File: config.mk
export PLATFORM = asap7
export DESIGN_NAME = sev_seg_scan_ctrl
export DESIGN_NICKNAME = d
export VERILOG_FILES = /design/src/rtl/sev_seg_pkg.sv /design/src/rtl/sev_seg_lut.sv /design/src/rtl/sev_seg_scan_ctrl.sv
export SDC_FILE = /design/constraint.sdc
export NUM_CORES = 1
export LEC_CHECK = 0
export ABC_AREA = 1
export BUFFER_PORTS_ARGS = -buffer_cell BUFx2_ASAP7_75t_R
export CAP_MARGIN = 20
export CORE_MARGIN = 1
export CORE_UTILIZATION = 56
export CORNER = TC
export DETAILED_ROUTE_END_ITERATION = 6
export PLACE_DENSITY = 0.78
export SLEW_MARGIN = 10
export SYNTH_ARGS = -nofsm -noshare
export SYNTH_HDL_FRONTEND = slang
export SYNTH_SLANG_ARGS = --single-unit
File: constraint.sdc
# times in ps, capacitances in fF
create_clock -name clk -period 1110 [get_ports clk]
set_input_delay 0 -clock clk [delete_from_list [all_inputs] [get_ports clk]]
set_output_delay 0 -clock clk [all_outputs]
set_load 5 [all_outputs]
File: src/rtl/sev_seg_pkg.sv
// Shared types and constants for the seven-segment scan controller.
// Segment patterns are active-high, bit order {g,f,e,d,c,b,a}.
package sev_seg_pkg;

  typedef enum logic [1:0] {
    IDLE  = 2'd0,
    ON    = 2'd1,
    GUARD = 2'd2
  } scanState_t;

  localparam int NUM_DIGITS = 4;

  localparam logic [6:0] SEG_TABLE [0:15] = '{
    7'h3F, 7'h06, 7'h5B, 7'h4F, 7'h66, 7'h6D, 7'h7D, 7'h07,
    7'h7F, 7'h6F, 7'h77, 7'h7C, 7'h39, 7'h5E, 7'h79, 7'h71
  };

endpackage

File: src/rtl/sev_seg_lut.sv
// Hex nibble to active-high seven-segment pattern, purely combinational.
module sev_seg_lut
  import sev_seg_pkg::*;
(
  input  logic [3:0] nibble,
  output logic [6:0] pattern
);

  // Table lookup of the segment pattern for one nibble
  always_comb begin
    pattern = SEG_TABLE[nibble];
  end

endmodule

File: src/rtl/sev_seg_scan_ctrl.sv
// Four-digit multiplexed seven-segment scanner with guard gaps, leading-zero
// blanking and a shadowed load handshake that only swaps at frame start.
module sev_seg_scan_ctrl
  import sev_seg_pkg::*;
#(
  parameter int ON_CYC    = 8,
  parameter int GUARD_CYC = 2,
  parameter int LZ_BLANK  = 1
) (
  input  logic        clk,
  input  logic        rst,
  input  logic        en,
  input  logic        load_valid,
  input  logic [15:0] load_data,
  input  logic [3:0]  load_dp,
  output logic        load_ready,
  output logic [3:0]  an_n,
  output logic [6:0]  seg_n,
  output logic        dp_n,
  output logic        frame_done
);

  localparam int MAX_CYC = (ON_CYC > GUARD_CYC) ? ON_CYC : GUARD_CYC;
  localparam int CNT_W   = $clog2(MAX_CYC) + 1;
  localparam int IDX_W   = $clog2(NUM_DIGITS);
  localparam logic [CNT_W-1:0] ON_LAST    = CNT_W'(ON_CYC - 1);
  localparam logic [CNT_W-1:0] GUARD_LAST = CNT_W'(GUARD_CYC - 1);
  localparam logic [IDX_W-1:0] LAST_IDX   = IDX_W'(NUM_DIGITS - 1);

  scanState_t       stateR, stateS;
  logic [IDX_W-1:0] idxR, idxS;
  logic [CNT_W-1:0] cntR, cntS;
  logic [15:0]      dispR, dispS, shadowR;
  logic [3:0]       dpR, dpS, shadowDpR;
  logic             pendingR, pendingS;
  logic             loadXferS, copyS;
  logic [3:0]       nibbleS;
  logic [6:0]       patternS;
  logic             blankS;

  // Scan sequencing: IDLE -> ON(idx) -> GUARD -> ON(idx+1) ..., en=0 forces IDLE
  always_comb begin
    stateS = stateR;
    idxS   = idxR;
    cntS   = cntR;
    if (!en) begin
      stateS = IDLE;
      idxS   = '0;
      cntS   = '0;
    end else begin
      case (stateR)
        IDLE: begin
          stateS = ON;
          idxS   = '0;
          cntS   = '0;
        end
        ON: begin
          if (cntR == ON_LAST) begin
            stateS = GUARD;
            cntS   = '0;
          end else begin
            cntS = cntR + CNT_W'(1);
          end
        end
        GUARD: begin
          if (cntR == GUARD_LAST) begin
            stateS = ON;
            idxS   = idxR + IDX_W'(1);
            cntS   = '0;
          end else begin
            cntS = cntR + CNT_W'(1);
          end
        end
        default: begin
          stateS = IDLE;
          idxS   = '0;
          cntS   = '0;
        end
      endcase
    end
  end

  // Load handshake; the shadow only reaches the display at digit-0 entry or in IDLE
  always_comb begin
    loadXferS = load_valid && !pendingR;
    copyS     = pendingR && ((stateR == IDLE) ||
                ((stateS == ON) && (idxS == '0) && (stateR != ON)));
    if (copyS) begin
      dispS    = shadowR;
      dpS      = shadowDpR;
      pendingS = 1'b0;
    end else begin
      dispS    = dispR;
      dpS      = dpR;
      pendingS = loadXferS ? 1'b1 : pendingR;
    end
  end

  // Digit selection and leading-zero blanking for the digit about to be shown
  always_comb begin
    case (idxS)
      2'd0: begin
        nibbleS = dispS[3:0];
        blankS  = 1'b0;
      end
      2'd1: begin
        nibbleS = dispS[7:4];
        blankS  = (dispS[15:4] == 12'h000);
      end
      2'd2: begin
        nibbleS = dispS[11:8];
        blankS  = (dispS[15:8] == 8'h00);
      end
      2'd3: begin
        nibbleS = dispS[15:12];
        blankS  = (dispS[15:12] == 4'h0);
      end
      default: begin
        nibbleS = 4'h0;
        blankS  = 1'b0;
      end
    endcase
    if (LZ_BLANK == 0) begin
      blankS = 1'b0;
    end else begin
      blankS = blankS;
    end
  end

  sev_seg_lut uLut (
    .nibble  (nibbleS),
    .pattern (patternS)
  );

  // State, data and output registers; outputs are built from next-state values
  // so anodes, segments and decimal point all switch on the same edge
  always_ff @(posedge clk) begin
    if (rst) begin
      stateR     <= IDLE;
      idxR       <= '0;
      cntR       <= '0;
      dispR      <= 16'h0000;
      dpR        <= 4'h0;
      shadowR    <= 16'h0000;
      shadowDpR  <= 4'h0;
      pendingR   <= 1'b0;
      an_n       <= 4'hF;
      seg_n      <= 7'h7F;
      dp_n       <= 1'b1;
      load_ready <= 1'b1;
      frame_done <= 1'b0;
    end else begin
      stateR     <= stateS;
      idxR       <= idxS;
      cntR       <= cntS;
      dispR      <= dispS;
      dpR        <= dpS;
      shadowR    <= loadXferS ? load_data : shadowR;
      shadowDpR  <= loadXferS ? load_dp : shadowDpR;
      pendingR   <= pendingS;
      an_n       <= (stateS == ON) ? ~(4'b0001 << idxS) : 4'hF;
      seg_n      <= ((stateS == ON) && !blankS) ? ~patternS : 7'h7F;
      dp_n       <= (stateS == ON) ? ~dpS[idxS] : 1'b1;
      load_ready <= ~pendingS;
      frame_done <= (stateR == GUARD) && (idxR == LAST_IDX) && (cntR == GUARD_LAST);
    end
  end

endmodule

---- Yosys cells after proc, flatten, opt, wreduce, memory -nomap -nowiden ----
Memory sizes are Yosys's and may differ from the RTL's.
Index checks and enable logic that the tools add are counted.
cells by class
  $add $sub $neg .......................... 2
  eq/ne operators ......................... 10
  $lt $le $gt $ge ......................... 2
  mux-type cells .......................... 20
  shifts and indexed selects .............. 1
  bitwise gates (word level) .............. 8
  reductions and logical operators ........ 18
operators with widths
  operator                                                  count
  two-way mux 16 bit                                        1
  one-hot mux 4 bit (4 select lines)                        1
  two-way mux 7 bit                                         2
  zero test 12 bit                                          1
  two-way mux 4 bit                                         3
  two-way mux 2 bit                                         5
  == test 2 bit, second input constant                      4
  zero test 8 bit                                           1
  one-hot mux 4 bit (2 select lines)                        1
  logical AND 1 bit                                         7
  NOT 7 bit                                                 1
  == test 2 x 1 -> 1 bit, second input constant             3
  one-hot mux 2 bit (3 select lines)                        1
  OR reduction 2 bit                                        3
  greater-or-equal comparator 5 bit, second input constant  1
  NOT 1 bit                                                 5
  NOT 4 -> 5 bit                                            1
  adder 4 x 1 -> 4 bit, second input constant               1
  == test 4 x 1 -> 1 bit, second input constant             1
  == test 4 x 3 -> 1 bit, second input constant             1
  zero test 2 bit                                           2
  zero test 4 bit                                           1
  NOT 4 bit                                                 1
  one-hot mux 1 bit (4 select lines)                        1
  9 further kinds                                           12
storage, ports and cells
  ROM bits ................................ 112
  logic and storage cells ................. 75
  memories kept ........................... 1
  flip-flop bits (word level) ............. 63
  output and inout port bits .............. 14
memory list
  name              words  width  read ports  clocked after Yosys merged registers in  write ports  RTL line           source
  (name not given)  16     7      1           0                                        0            sev_seg_lut.sv:11  pattern = SEG_TABLE[nibble];

---- Depth between registers and ports, before layout ----
Gate-level depths: netlist (run 1).
  word-level depth ........................ 16
  mapped depth ............................ 17

---- Modules after synthesis ----
From an unflattened synthesis (run 1), not the netlist that was laid out.
unflattened totals
  cell total of the unflattened synthesis .. 367
  area, all modules ....................... 48.449 um2
modules (own cells, without submodules)
  module             area each (um2)  instances  cells an instance
  sev_seg_scan_ctrl  43.609           1          326
  sev_seg_lut        4.841            1          41

---- Worst setup path before layout (run 1) ----
No wires, ideal clock.
  path type ............................... reg2reg
  start ................................... register stateR[1]
  end ..................................... register seg_n[5]
  buffers on the path ..................... 0
  required time ........................... 1088.8 ps
  clock period less this slack ............ 479.6 ps
  arrival ................................. 458.4 ps
  path slack .............................. 630.4 ps
  cell stages (with the launch flop) ...... 17
  library setup time ...................... 21.2 ps
  path through ............................ DFFHQNx1 INVx1 NAND2x1 AOI21x1 OAI21x1 NOR2x2 AOI21x1 AOI21x1 NOR2x2 NAND2x1 AND2x4 NAND2x1 NOR2x1 OAI21x1 OAI21x1 INVx1 NAND3x1
on the way
  longest elaborated chain between the ends .. 15
  elaborated cells between the ends (all ways) .. 34
  classes of those cells .................. 7 x eq/ne; 11 x mux; 3 x bitwise; 12 x reduce/logical; 1 x memory
RTL lines
  element                                                                                     RTL line                                                                     source
  from (decl)                                                                                 sev_seg_scan_ctrl.sv:30                                                      scanState_t stateR, stateS;
  from (signal assigned)                                                                      sev_seg_scan_ctrl.sv:153                                                     stateR <= stateS;
  == test 2 bit (tied with other cells)                                                       sev_seg_scan_ctrl.sv:51                                                      case (stateR)
  one-hot mux 2 bit (3 select lines) or one-hot mux 2 bit (2 select lines) (tied branches)    sev_seg_scan_ctrl.sv:51
  two-way mux 2 bit                                                                           sev_seg_scan_ctrl.sv:46                                                      if (!en) begin
  == test 2 x 1 -> 1 bit or zero test 2 bit (tied branches)                                   sev_seg_scan_ctrl.sv:87, sev_seg_scan_ctrl.sv:162, sev_seg_scan_ctrl.sv:101
  logical AND 1 bit (2 in series)                                                             sev_seg_scan_ctrl.sv:87                                                      ((stateS == ON) && (idxS == '0) && (stateR != ON)));
  logical OR 1 bit                                                                            sev_seg_scan_ctrl.sv:86                                                      copyS = pendingR && ((stateR == IDLE) ||
  logical AND 1 bit                                                                           sev_seg_scan_ctrl.sv:86
  two-way mux 16 bit                                                                          sev_seg_scan_ctrl.sv:88                                                      if (copyS) begin
  one-hot mux 4 bit (4 select lines) (tied with other cells)                                  sev_seg_scan_ctrl.sv:101                                                     case (idxS)
  NOT 4 -> 5 bit (not written as such) or one-hot mux 1 bit (4 select lines) (tied branches)  sev_seg_lut.sv:11, sev_seg_scan_ctrl.sv:101
  memory (16 x 7 bit) or zero test 1 bit (tied branches)                                      --
  two-way mux 7 bit (not written as such) or logical AND 1 bit (tied branches)                sev_seg_lut.sv:11, sev_seg_scan_ctrl.sv:162
  two-way mux 7 bit (not written as such) or NOT 1 bit (tied branches)                        --
  NOT 7 bit or OR reduction 2 bit (tied branches)                                             --
  to (signal assigned)                                                                        sev_seg_scan_ctrl.sv:162                                                     seg_n <= ((stateS == ON) && !blankS) ? ~patternS : 7'h7F;
  to (decl)                                                                                   sev_seg_scan_ctrl.sv:18                                                      output logic [6:0] seg_n,
Parallel ways exist; a longest one is shown, timed or not. The select of a mux whose other input is x is not followed.
A chain may end at the register's enable or synchronous reset.

---- Worst setup path after layout (run 1) ----
  start ................................... register cntR[1]
  end ..................................... register seg_n[5]
on the way
  longest elaborated chain between the ends .. 16
  elaborated cells between the ends (all ways) .. 33
  classes of those cells .................. 6 x eq/ne; 12 x mux; 3 x bitwise; 11 x reduce/logical; 1 x memory
RTL lines
  element                                                                                     RTL line                                                                     source
  from (decl)                                                                                 sev_seg_scan_ctrl.sv:32                                                      logic [CNT_W-1:0] cntR, cntS;
  from (signal assigned)                                                                      sev_seg_scan_ctrl.sv:155                                                     cntR <= cntS;
  == test 4 x 1 -> 1 bit or == test 4 x 3 -> 1 bit (tied branches)                            sev_seg_scan_ctrl.sv:66, sev_seg_scan_ctrl.sv:58
  two-way mux 2 bit (on tied branches)                                                        sev_seg_scan_ctrl.sv:66, sev_seg_scan_ctrl.sv:58
  one-hot mux 2 bit (3 select lines) or one-hot mux 2 bit (2 select lines) (tied branches)    sev_seg_scan_ctrl.sv:51
  two-way mux 2 bit                                                                           sev_seg_scan_ctrl.sv:46
  == test 2 x 1 -> 1 bit or zero test 2 bit (tied branches)                                   sev_seg_scan_ctrl.sv:87, sev_seg_scan_ctrl.sv:162, sev_seg_scan_ctrl.sv:101
  logical AND 1 bit (2 in series)                                                             sev_seg_scan_ctrl.sv:87
  logical OR 1 bit                                                                            sev_seg_scan_ctrl.sv:86
  logical AND 1 bit                                                                           sev_seg_scan_ctrl.sv:86
  two-way mux 16 bit                                                                          sev_seg_scan_ctrl.sv:88
  one-hot mux 4 bit (4 select lines) (tied with other cells)                                  sev_seg_scan_ctrl.sv:101
  NOT 4 -> 5 bit (not written as such) or one-hot mux 1 bit (4 select lines) (tied branches)  sev_seg_lut.sv:11, sev_seg_scan_ctrl.sv:101
  memory (16 x 7 bit) or zero test 1 bit (tied branches)                                      --
  two-way mux 7 bit (not written as such) or logical AND 1 bit (tied branches)                sev_seg_lut.sv:11, sev_seg_scan_ctrl.sv:162
  two-way mux 7 bit (not written as such) or NOT 1 bit (tied branches)                        --
  NOT 7 bit or OR reduction 2 bit (tied branches)                                             --
Parallel ways exist; a longest one is shown, timed or not. The select of a mux whose other input is x is not followed.

==> results of run 1 <==
## per-layer routing
| layer | vias to the layer above | global-route usage | wire length, um |
|---|---|---|---|
| M7 | - | 0 | 0 |
| M6 | 0 | 0 | 0 |
| M5 | 0 | 0.0296 | 27 |
| M4 | 26 | 0.0238 | 78 |
| M3 | 173 | 0.183 | 467 |
| M2 | 1998 | 0.201 | 354 |
| M1 | 1554 | - | - |
## cell usage in the layout (no fill, tap or decap), types with 5 or more instances in the layout
cell,count
NOR3x1,7
NAND3x1,13
NAND2x1,75
AND3x1,13
AND2x2,17
DFFHQNx1,63
AO21x1,11
OA21x2,5
AOI21x1,35
BUFx2,117
OAI21x1,33
INVx1,62
OA211x2,21
NOR2x1,33
## cell families (layout without fill, tap and decap cells)
| family | count (synthesis) | count (layout) | share of synthesized area |
|---|---|---|---|
| compound gates | 107 | 107 | 0.236 |
| xor+xnor | 2 | 2 | 0.00627 |
| buf+inv | 84 | 192 | 0.0844 |
| flops | 63 | 63 | 0.359 |
| simple gates | 164 | 164 | 0.314 |
## registers in the layout, summed over array words and instances (netlist names)
signal / count
shadowR: 16
dp_n: 1
load_ready: 1
an_n: 4
dpR: 4
cntR: 4
seg_n: 7
idxR: 2
stateR: 2
shadowDpR: 4
frame_done: 1
dispR: 16
pendingR: 1
## worst paths after layout
check                           cells past startpoint  slack, ps           startpoint                      end
worst max-delay path                               16        465   cntR[1]$_SDFF_PP0_      seg_n[5]$_SDFF_PP1_
worst min-delay path                                5          7         load_data[3]  shadowR[3]$_SDFFE_PP0P_
worst max register to register                     16        465   cntR[1]$_SDFF_PP0_      seg_n[5]$_SDFF_PP1_
worst min register to register                      2         65  dispR[3]$_SDFF_PP0_      dispR[3]$_SDFF_PP0_
## area by class of cell
cell class / instances / area (sq um) / share of cell area
Clock buffer: 10 / 1.09 / 0.0177
Clock inverter: 6 / 0.802 / 0.0130
Inverter: 66 / 2.95 / 0.0476
Multi-Input combinational cell: 273 / 28.5 / 0.461
Sequential cell: 63 / 18.4 / 0.297
Tap cell: 70 / 2.04 / 0.0330
Timing Repair Buffer: 110 / 8.11 / 0.131
## tightest hold or removal path, stage by stage
cell and delay (ps):
BUFx2 15, BUFx2 17, BUFx2 17, OA211x2 29
BUFx2 19
## cells in the mapped netlist
library cell	instances
NAND3x1	13
OA21x2	5
AND5x1	1
XOR2x2	2
OR3x1	1
INVx2	4
AO21x1	11
NOR3x1	7
OA211x2	21
AND2x4	1
INVx1	62
AND3x1	13
OAI21x1	33
AND2x2	17
DFFHQNx1	63
BUFx3	1
NOR2x1	33
BUFx4f	1
BUFx2	16
NAND2x1	75
NOR2x2	3
AO32x1	2
AOI21x1	35
## timing repair
item / CTS / global route
hold endpoints to repair: 35 / 4
hold buffers: 70 / 1
setup buffers: 0 / 0
## power by group through the flow
stage,logic (mW),registers [mW],clock network [mW]
CTS,0.0353,0.0741,0.0498
finish,0.0357,0.0741,0.0497
detailed placement,0.0306,0.0771,0
global placement,0.0304,0.0771,0
floorplan,0.0268,0.0768,0
global route,0.0374,0.0743,0.0521
==> results.tsv, run 1 <==
stage	metric	value	unit
routing	drt_wl_total	928	um
clocking	cts_resized	0	
clocking	cts_max_level	3	
run_status	status	finished, final reports clean	
placed_design	place_ws	479	ps
placed_design	placed_area	54.6	sq um
synth	synth_top_area_frac	0.359	
power	clkPwrFrac	0.312	
power	p_leak	51.9	nW
timing	hold_viol_final	0	
timing	worst_slack	465	ps
critical_path	critical_path_class	flop to flop	
grt	grt_use_total	0.0897	
critical_path	path_cells	INVx1, NOR2x1, NAND3x1, OAI21x1, NAND2x1, AOI21x1, OAI21x1, NAND2x1, NAND2x1, AND2x4, NAND2x1, NOR2x1, OAI21x1, OAI21x1, INVx1, NAND3x1	
timing	slew_viol_final	0	
grt	grt_overflow	0	
clocking	clk_latency	67	ps
clocking	numCtsBuffers	9	
power	switching_share	0.330	
final_layout	areaGrowthSynthToFinish	20.9	%
timing	period_share	0.581	
routing	vias_per_cell	6.27	
placed_design	portBuffers	37	
final_layout	stdcell_area	61.8	sq um
synth	avgSynthCellArea	0.122	sq um
critical_path	required	1160	ps
power	combPwrFrac	0.224	
placed_design	dp_cells	510	
power	power	0.160	mW
timing	worst_pin_slew	228	ps
critical_path	start_kind	flop	
clocking	cts_root_buf	BUFx2	
final_layout	n_antenna_cell	0	
timing	max_freq	1550	MHz
timing	clock-skew-final	8.38	ps
synth	ys_seq_elements	63	
hold_path	min_path_type	input port to flop	
critical_path	crit_family	simple AND/OR/NAND/NOR gates	
critical_path	cp-end-kind	flop	
flow_run	max_cap_viol_count	0	
critical_path	arrival	695	ps
final_layout	fin_nets	547	
synth	synth_top_area_cell	DFFHQNx1	
timing	final.setup.tns	0	ps
synth	yosysUniqueCellTypes	23	
synth	ys_seq_area_frac	0.359	
final_layout	stdcell_count	598	
timing	grt_setup_unrepaired	false	
clocking	path_clk_slew	43	ps
routing	vias	3751	
final_layout	final_util	0.688	
power	ir_drop	1.00	mV
die	rows	35	
critical_path	crit_path_top_delay_cell	OAI21x1	
critical_path	path_buf_inv	2	
timing	period_minus_slack	645	ps
routing	drt_first_pass_iters	4	
final_layout	fillers	453	
timing	setup_violations	0	
die	dieHeight	11.6	um
die	core	89.8	sq um
final_layout	drive_gt1_frac	0.339	
critical_path	cp_max_fo	22	
placed_design	dp_hpwl	645	um
die	die_w	11.6	um
synth	synth_area	51.2	sq um
power	power_density	2580	nW/um^2
synth	synthTopCellsByArea	DFFHQNx1, NAND2x1, AOI21x1	
routing	routed_wire_length_per_instance	1.55	um
grt	grt_pass1_wl	1.59	mm
routing	drcViolationCount	0	
power	intPower	0.107	mW
routing	final_antenna_net_count	0	
die	start_util	0.570	
power	power_frac_seq	0.465	
critical_path	crit_path_max_incr_delay	105	ps
timing	slew_headroom	0.287	
die	ios	38	
synth	syn_inst	420	
clocking	cts_sinks	63	
timing	whs	7.45	ps
clocking	cts.path.max_buffers	2	
placed_design	gp_congestion	0.551	
power	p_sw	0.0527	mW
synth	syn_nets	444	
clocking	cts_tree	done	
grt	grt_pass1_vias	3555	
routing	drt_iter0_drc	68	
synth	ys_warn_count	1	
grt	grt_max_degree	41	
die	die-area	134	sq um
Power figures use the tool's default switching activity.
==> inputs of run 2 (changes only) <==
==> constraint.sdc (replaced) <==
# times in ps, capacitances in fF
create_clock -name clk -period 600 [get_ports clk]
set_input_delay 0 -clock clk [delete_from_list [all_inputs] [get_ports clk]]
set_output_delay 0 -clock clk [all_outputs]
set_load 5 [all_outputs]
==> results.tsv, run 2 (same netlist as run 1, synthesis figures left out) <==
stage	metric	value	unit	change
run_status	status	finished, final reports clean		
timing	slew_viol_final	0		unchanged
critical_path	cp_max_fo	11		-50%
timing	slew_headroom	0.313		+0.0258
critical_path	arrival	582	ps	-114 ps
power	intPower	0.215	mW	+100%
timing	period_minus_slack	535	ps	-110 ps
placed_design	portBuffers	37		unchanged
power	p_leak	52.3	nW	+0.62%
grt	grt_max_degree	40		-2.4%
die	die-area	134	sq um	unchanged
die	rows	35		unchanged
final_layout	areaGrowthSynthToFinish	20.9	%	about the same
clocking	post_cts.repair.setup_buffers	0		unchanged
final_layout	fillers	463		+2.2%
power	power_density	4880	nW/um^2	+89%
power	ir_drop	1.64	mV	+64%
routing	routed_wire_length_per_instance	1.58	um	+1.6%
final_layout	stdcell_area	61.9	sq um	about the same
clocking	numCtsBuffers	9		unchanged
grt	grt_overflow	0		unchanged
clocking	cts_resized	0		unchanged
critical_path	ff2ff_setup_slack	65	ps	-400 ps
routing	final_antenna_net_count	0		unchanged
die	core	89.8	sq um	unchanged
placed_design	place_ws	78.0	ps	-400 ps
placed_design	dp_hpwl	665	um	+3.1%
timing	final.setup.tns	0	ps	unchanged
placed_design	gp_congestion	0.569		+3.2%
timing	grt_setup_unrepaired	false		
clocking	cts.path.max_buffers	2		unchanged
clocking	cts_sinks	63		unchanged
power	power_frac_seq	0.455		-0.010
grt	grt_pass1_vias	3566		+0.31%
routing	drcViolationCount	0		unchanged
die	start_util	0.570		unchanged
final_layout	fin_nets	548		+0.18%
critical_path	critical_path_class	flop to flop		
die	die_w	11.6	um	unchanged
grt	grt_use_total	0.0888		-0.000892
flow_run	max_cap_viol_count	0		unchanged
timing	worst_slack	65.0	ps	-400 ps
final_layout	mostFrequentLayoutCell	BUFx2		
placed_design	placed_area	54.9	sq um	+0.48%
power	power	0.302	mW	+89%
hold_path	min_path_type	input port to flop		
timing	hold_viol_final	0		unchanged
clocking	cts_root_buf	BUFx2		
clocking	clk_latency	63	ps	-4 ps
clocking	cts_max_level	3		unchanged
routing	vias	3624		-3.4%
power	p_sw	0.0872	mW	+66%
critical_path	required	647	ps	-513 ps
timing	setup_violations	0		unchanged
final_layout	top_regs	dispR: 16 flops, shadowR: 16 flops, seg_n: 7 flops		
timing	clock-skew-final	7.02	ps	-1.35 ps
die	ios	38		unchanged
clocking	hold_buffers	69		-1.4%
routing	drt_iter0_drc	52		-24%
critical_path	cp-end-kind	flop		
power	switching_share	0.289		-0.0416
routing	drt_first_pass_iters	3		-1
final_layout	drive_gt1_frac	0.340		+0.00125
clocking	cts_tree	done		
timing	max_freq	1870	MHz	+21%
grt	grt_pass1_wl	1.57	mm	-1.0%
routing	vias_per_cell	6.05		-3.5%
final_layout	layout_common_cells	BUFx2, NAND2x1, DFFHQNx1		
timing	worst_pin_slew	220	ps	-8.25 ps
power	clkPwrFrac	0.326		+0.014
power	combPwrFrac	0.219		-0.005
critical_path	start_kind	flop		
timing	period_share	0.892		+0.310
routing	drt_wl_total	944	um	+1.7%
final_layout	n_antenna_cell	0		unchanged
clocking	path_clk_slew	35	ps	-8 ps
die	dieHeight	11.6	um	unchanged
-- run 2: worst paths after layout --
| path | startpoint | endpoint | depth (start not counted) |
|---|---|---|---|
| worst max-delay path | cntR[0]$_SDFF_PP0_ | seg_n[5]$_SDFF_PP1_ | 16 |
| worst max register to register | cntR[0]$_SDFF_PP0_ | seg_n[5]$_SDFF_PP1_ | 16 |
| worst min-delay path | rst | dispR[0]$_SDFF_PP0_ | 4 |
| worst min register to register | dispR[3]$_SDFF_PP0_ | dispR[3]$_SDFF_PP0_ | 2 |
-- run 2: critical path, cell delays in order, from the launching register on --
cell	delay, ps
DFFHQNx1	74
INVx2	18
NAND2x1	22
NOR3x1	34
NAND3x1	25
NAND2x1	18
AOI21x1	37
OAI21x1	33
NAND2x1	67
NAND2x1	27
AOI21x1	17
NOR2x1	18
AOI21x1	40
INVx2	33
NAND2x1	23
NAND2x1	14
NAND3x1	13
-- run 2: power groups by stage --
| stage | clock, mW | sequential [mW] | combinational (mW) |
|---|---|---|---|
| 2_1_floorplan | 0 | 0.142 | 0.0495 |
| 3_3_place_gp | 0 | 0.143 | 0.0563 |
| 3_5_place_dp | 0 | 0.143 | 0.0568 |
| 4_1_cts | 0.0993 | 0.137 | 0.0654 |
| 5_1_grt | 0.103 | 0.138 | 0.0692 |
| 6_report | 0.0986 | 0.137 | 0.0660 |
-- run 2: area by class of cell --
cell class,count,area [sq um],area share
clock buffer,16,1.88,0.0304
sequential,63,18.4,0.297
multi-input combinational,273,28.5,0.460
inverter,66,2.95,0.0476
tap,70,2.04,0.0330
timing repair buffer,111,8.15,0.132
-- run 2: layer usage --
layer	vias to the layer above	track usage	routed length [um]
M1	1556	-	-
M2	1884	0.190	365
M3	158	0.190	488
M4	26	0.0241	67
M5	0	0.0265	23
M6	0	0	0
M7	-	0	0
-- run 2: metrics by stage --
step,hold slack [ps],util,cells
2_1_floorplan,2.56,-,420
3_3_place_gp,23.0,0.611,513
3_5_place_dp,22.5,0.611,513
4_1_cts,1.62,0.688,598
5_1_grt,0.862,0.689,599
6_report,2.59,0.689,599
==> inputs of run 3 (changes only) <==
--- a/config.mk
+++ b/config.mk
@@ -12,6 +12,7 @@
 export CORE_UTILIZATION = 56
 export CORNER = TC
 export DETAILED_ROUTE_END_ITERATION = 6
+export MAX_ROUTING_LAYER = M5
 export PLACE_DENSITY = 0.78
 export SLEW_MARGIN = 10
 export SYNTH_ARGS = -nofsm -noshare
==> results.tsv, run 3 (same netlist as run 1, synthesis figures left out) <==
stage	metric	value	unit	change
critical_path	crit_path_max_incr_delay	73	ps	about the same
timing	slew_headroom	0.325		+0.0118
die	start_util	0.570		unchanged
clocking	cts_root_buf	BUFx2		
timing	final.setup.tns	0	ps	unchanged
timing	worst_slack	70.5	ps	+5.47 ps
grt	grt_max_degree	39		-2.5%
die	dieHeight	11.6	um	unchanged
final_layout	top_regs	dispR: 16 flops, shadowR: 16 flops, seg_n: 7 flops		
timing	period_minus_slack	530	ps	-5.47 ps
clocking	clk_latency	64	ps	about the same
clocking	cts_max_level	3		unchanged
timing	hold_viol_final	0		unchanged
timing	whs	5.06	ps	+2.47 ps
placed_design	place_ws	80.9	ps	+2.82 ps
power	ir_drop	2.00	mV	+22%
timing	setup_violations	0		unchanged
placed_design	placed_area	54.9	sq um	unchanged
critical_path	required	647	ps	about the same
critical_path	crit_family	compound AO/OA/AOI/OAI gates		
timing	slew_viol_final	0		unchanged
die	rows	35		unchanged
routing	drcViolationCount	0		unchanged
power	power_density	5020	nW/um^2	+2.8%
final_layout	areaGrowthSynthToFinish	21.3	%	
timing	clock-skew-final	6.74	ps	-0.278 ps
clocking	cts.path.max_buffers	2		unchanged
critical_path	start_kind	flop		
timing	grt_setup_unrepaired	false		
routing	drt_first_pass_iters	3		unchanged
hold_path	min_path_type	input port to flop		
routing	drt_wl_total	968	um	+2.5%
routing	vias_per_cell	6.16		+1.8%
critical_path	path_cells	INVx2, NAND2x1, AOI21x1, OAI21x1, NOR2x2, AOI21x1, AOI21x1, BUFx3, OR3x1, AND3x1, AOI21x1, INVx2, NAND2x1, NAND2x1, NAND3x1		
timing	worst_pin_slew	216	ps	-3.78 ps
critical_path	critPathMostFrequentCell	AOI21x1		
critical_path	crit_path_top_delay_cell	DFFHQNx1		
die	ios	38		unchanged
routing	vias	3690		+1.8%
flow_run	max_cap_viol_count	0		unchanged
placed_design	portBuffers	37		unchanged
die	die-area	134	sq um	unchanged
final_layout	drive_gt1_frac	0.340		unchanged
run_status	status	finished, final reports clean		
critical_path	cp-end-kind	flop		
grt	grt_pass1_wl	1.66	mm	+5.7%
routing	final_antenna_net_count	0		unchanged
critical_path	path_buf_inv	3		+1
timing	max_freq	1890	MHz	+1.0%
placed_design	gp_congestion	0.601		+5.6%
grt	grt_use_total	0.123		+0.0341
clocking	post_cts.repair.setup_buffers	0		unchanged
final_layout	n_antenna_cell	0		unchanged
die	core	89.8	sq um	unchanged
clocking	cts_tree	done		
critical_path	arrival	577	ps	-5 ps
routing	drt_iter0_drc	117		+130%
final_layout	fin_nets	548		unchanged
final_layout	fillers	469		+1.3%
critical_path	critical_path_class	flop to flop		
clocking	path_clk_slew	36	ps	about the same
final_layout	stdcell_area	62.0	sq um	+0.28%
clocking	cts_sinks	63		unchanged
grt	grt_pass1_vias	3654		+2.5%
final_layout	mostFrequentLayoutCell	BUFx2		
final_layout	layout_common_cells	BUFx2, NAND2x1, DFFHQNx1		
power	p_leak	52.7	nW	+0.76%
timing	period_share	0.883		-0.00911
placed_design	dp_hpwl	676	um	+1.7%
clocking	numCtsBuffers	9		unchanged
final_layout	final_util	0.691		+0.00195
routing	routed_wire_length_per_instance	1.62	um	+2.5%
critical_path	cp_max_fo	13		+2
die	die_w	11.6	um	unchanged
grt	grt_overflow	0		unchanged
run 3: changes by cell type in the layout (fill, tap and decap cells not counted):
| cell | previous run | this run |
|---|---|---|
| BUFx10 | 2 | 1 |
| BUFx24 | 1 | 2 |
| BUFx4f | 2 | 0 |
| INVx3 | 0 | 1 |
| INVx5 | 0 | 1 |
run 3: report_power, final:
part           switching [mW]  total (mW)  internal [mW]
combinational          0.0384      0.0661         0.0277
clock                  0.0481       0.108         0.0598
sequential            0.00501       0.137          0.132
run 3: worst paths after layout:
check	from	to	slack [ps]	depth (start not counted)
worst max register to register	stateR[0]$_SDFF_PP0_	seg_n[5]$_SDFF_PP1_	70	15
worst min-delay path	rst	dispR[15]$_SDFF_PP0_	5	4
worst max-delay path	stateR[0]$_SDFF_PP0_	seg_n[5]$_SDFF_PP1_	70	15
worst min register to register	dispR[3]$_SDFF_PP0_	dispR[3]$_SDFF_PP0_	66	2
run 3: worst min-delay path, stage by stage:
cell and delay, ps:
BUFx2 13, BUFx2 17, BUFx2 35, NOR2x1 19
run 3: layout make-up:
class                      instances  area (sq um)  area share
clock buffer                      14          1.88      0.0303
clock inverter                     2         0.175     0.00282
inverter                          66          2.95      0.0475
multi-input combinational        273          28.5       0.459
sequential                        63          18.4       0.296
tap                               70          2.04      0.0329
timing repair buffer             111          8.15       0.131
run 3: metal layers:
metal  GRT usage  up-vias  wire length, um
M1             -     1556                -
M2         0.214     1936              372
M3         0.193      176              497
M4        0.0244       22               76
M5        0.0274        0               22
M6             -        0                0
M7             -        -                0
run 3: metrics by stage:
| step | power, mW | cells |
|---|---|---|
| after floorplan | 0.192 | 420 |
| after global routing | 0.320 | 599 |
| after CTS | 0.311 | 599 |
| after detailed placement | 0.200 | 513 |
| final | 0.311 | 599 |
| after global placement | 0.199 | 513 |
run 3: repair_timing:
item / in CTS / in global routing
hold endpoints to repair: 35 / 0
hold buffers: 70 / 0
resized for setup: 0 / 0
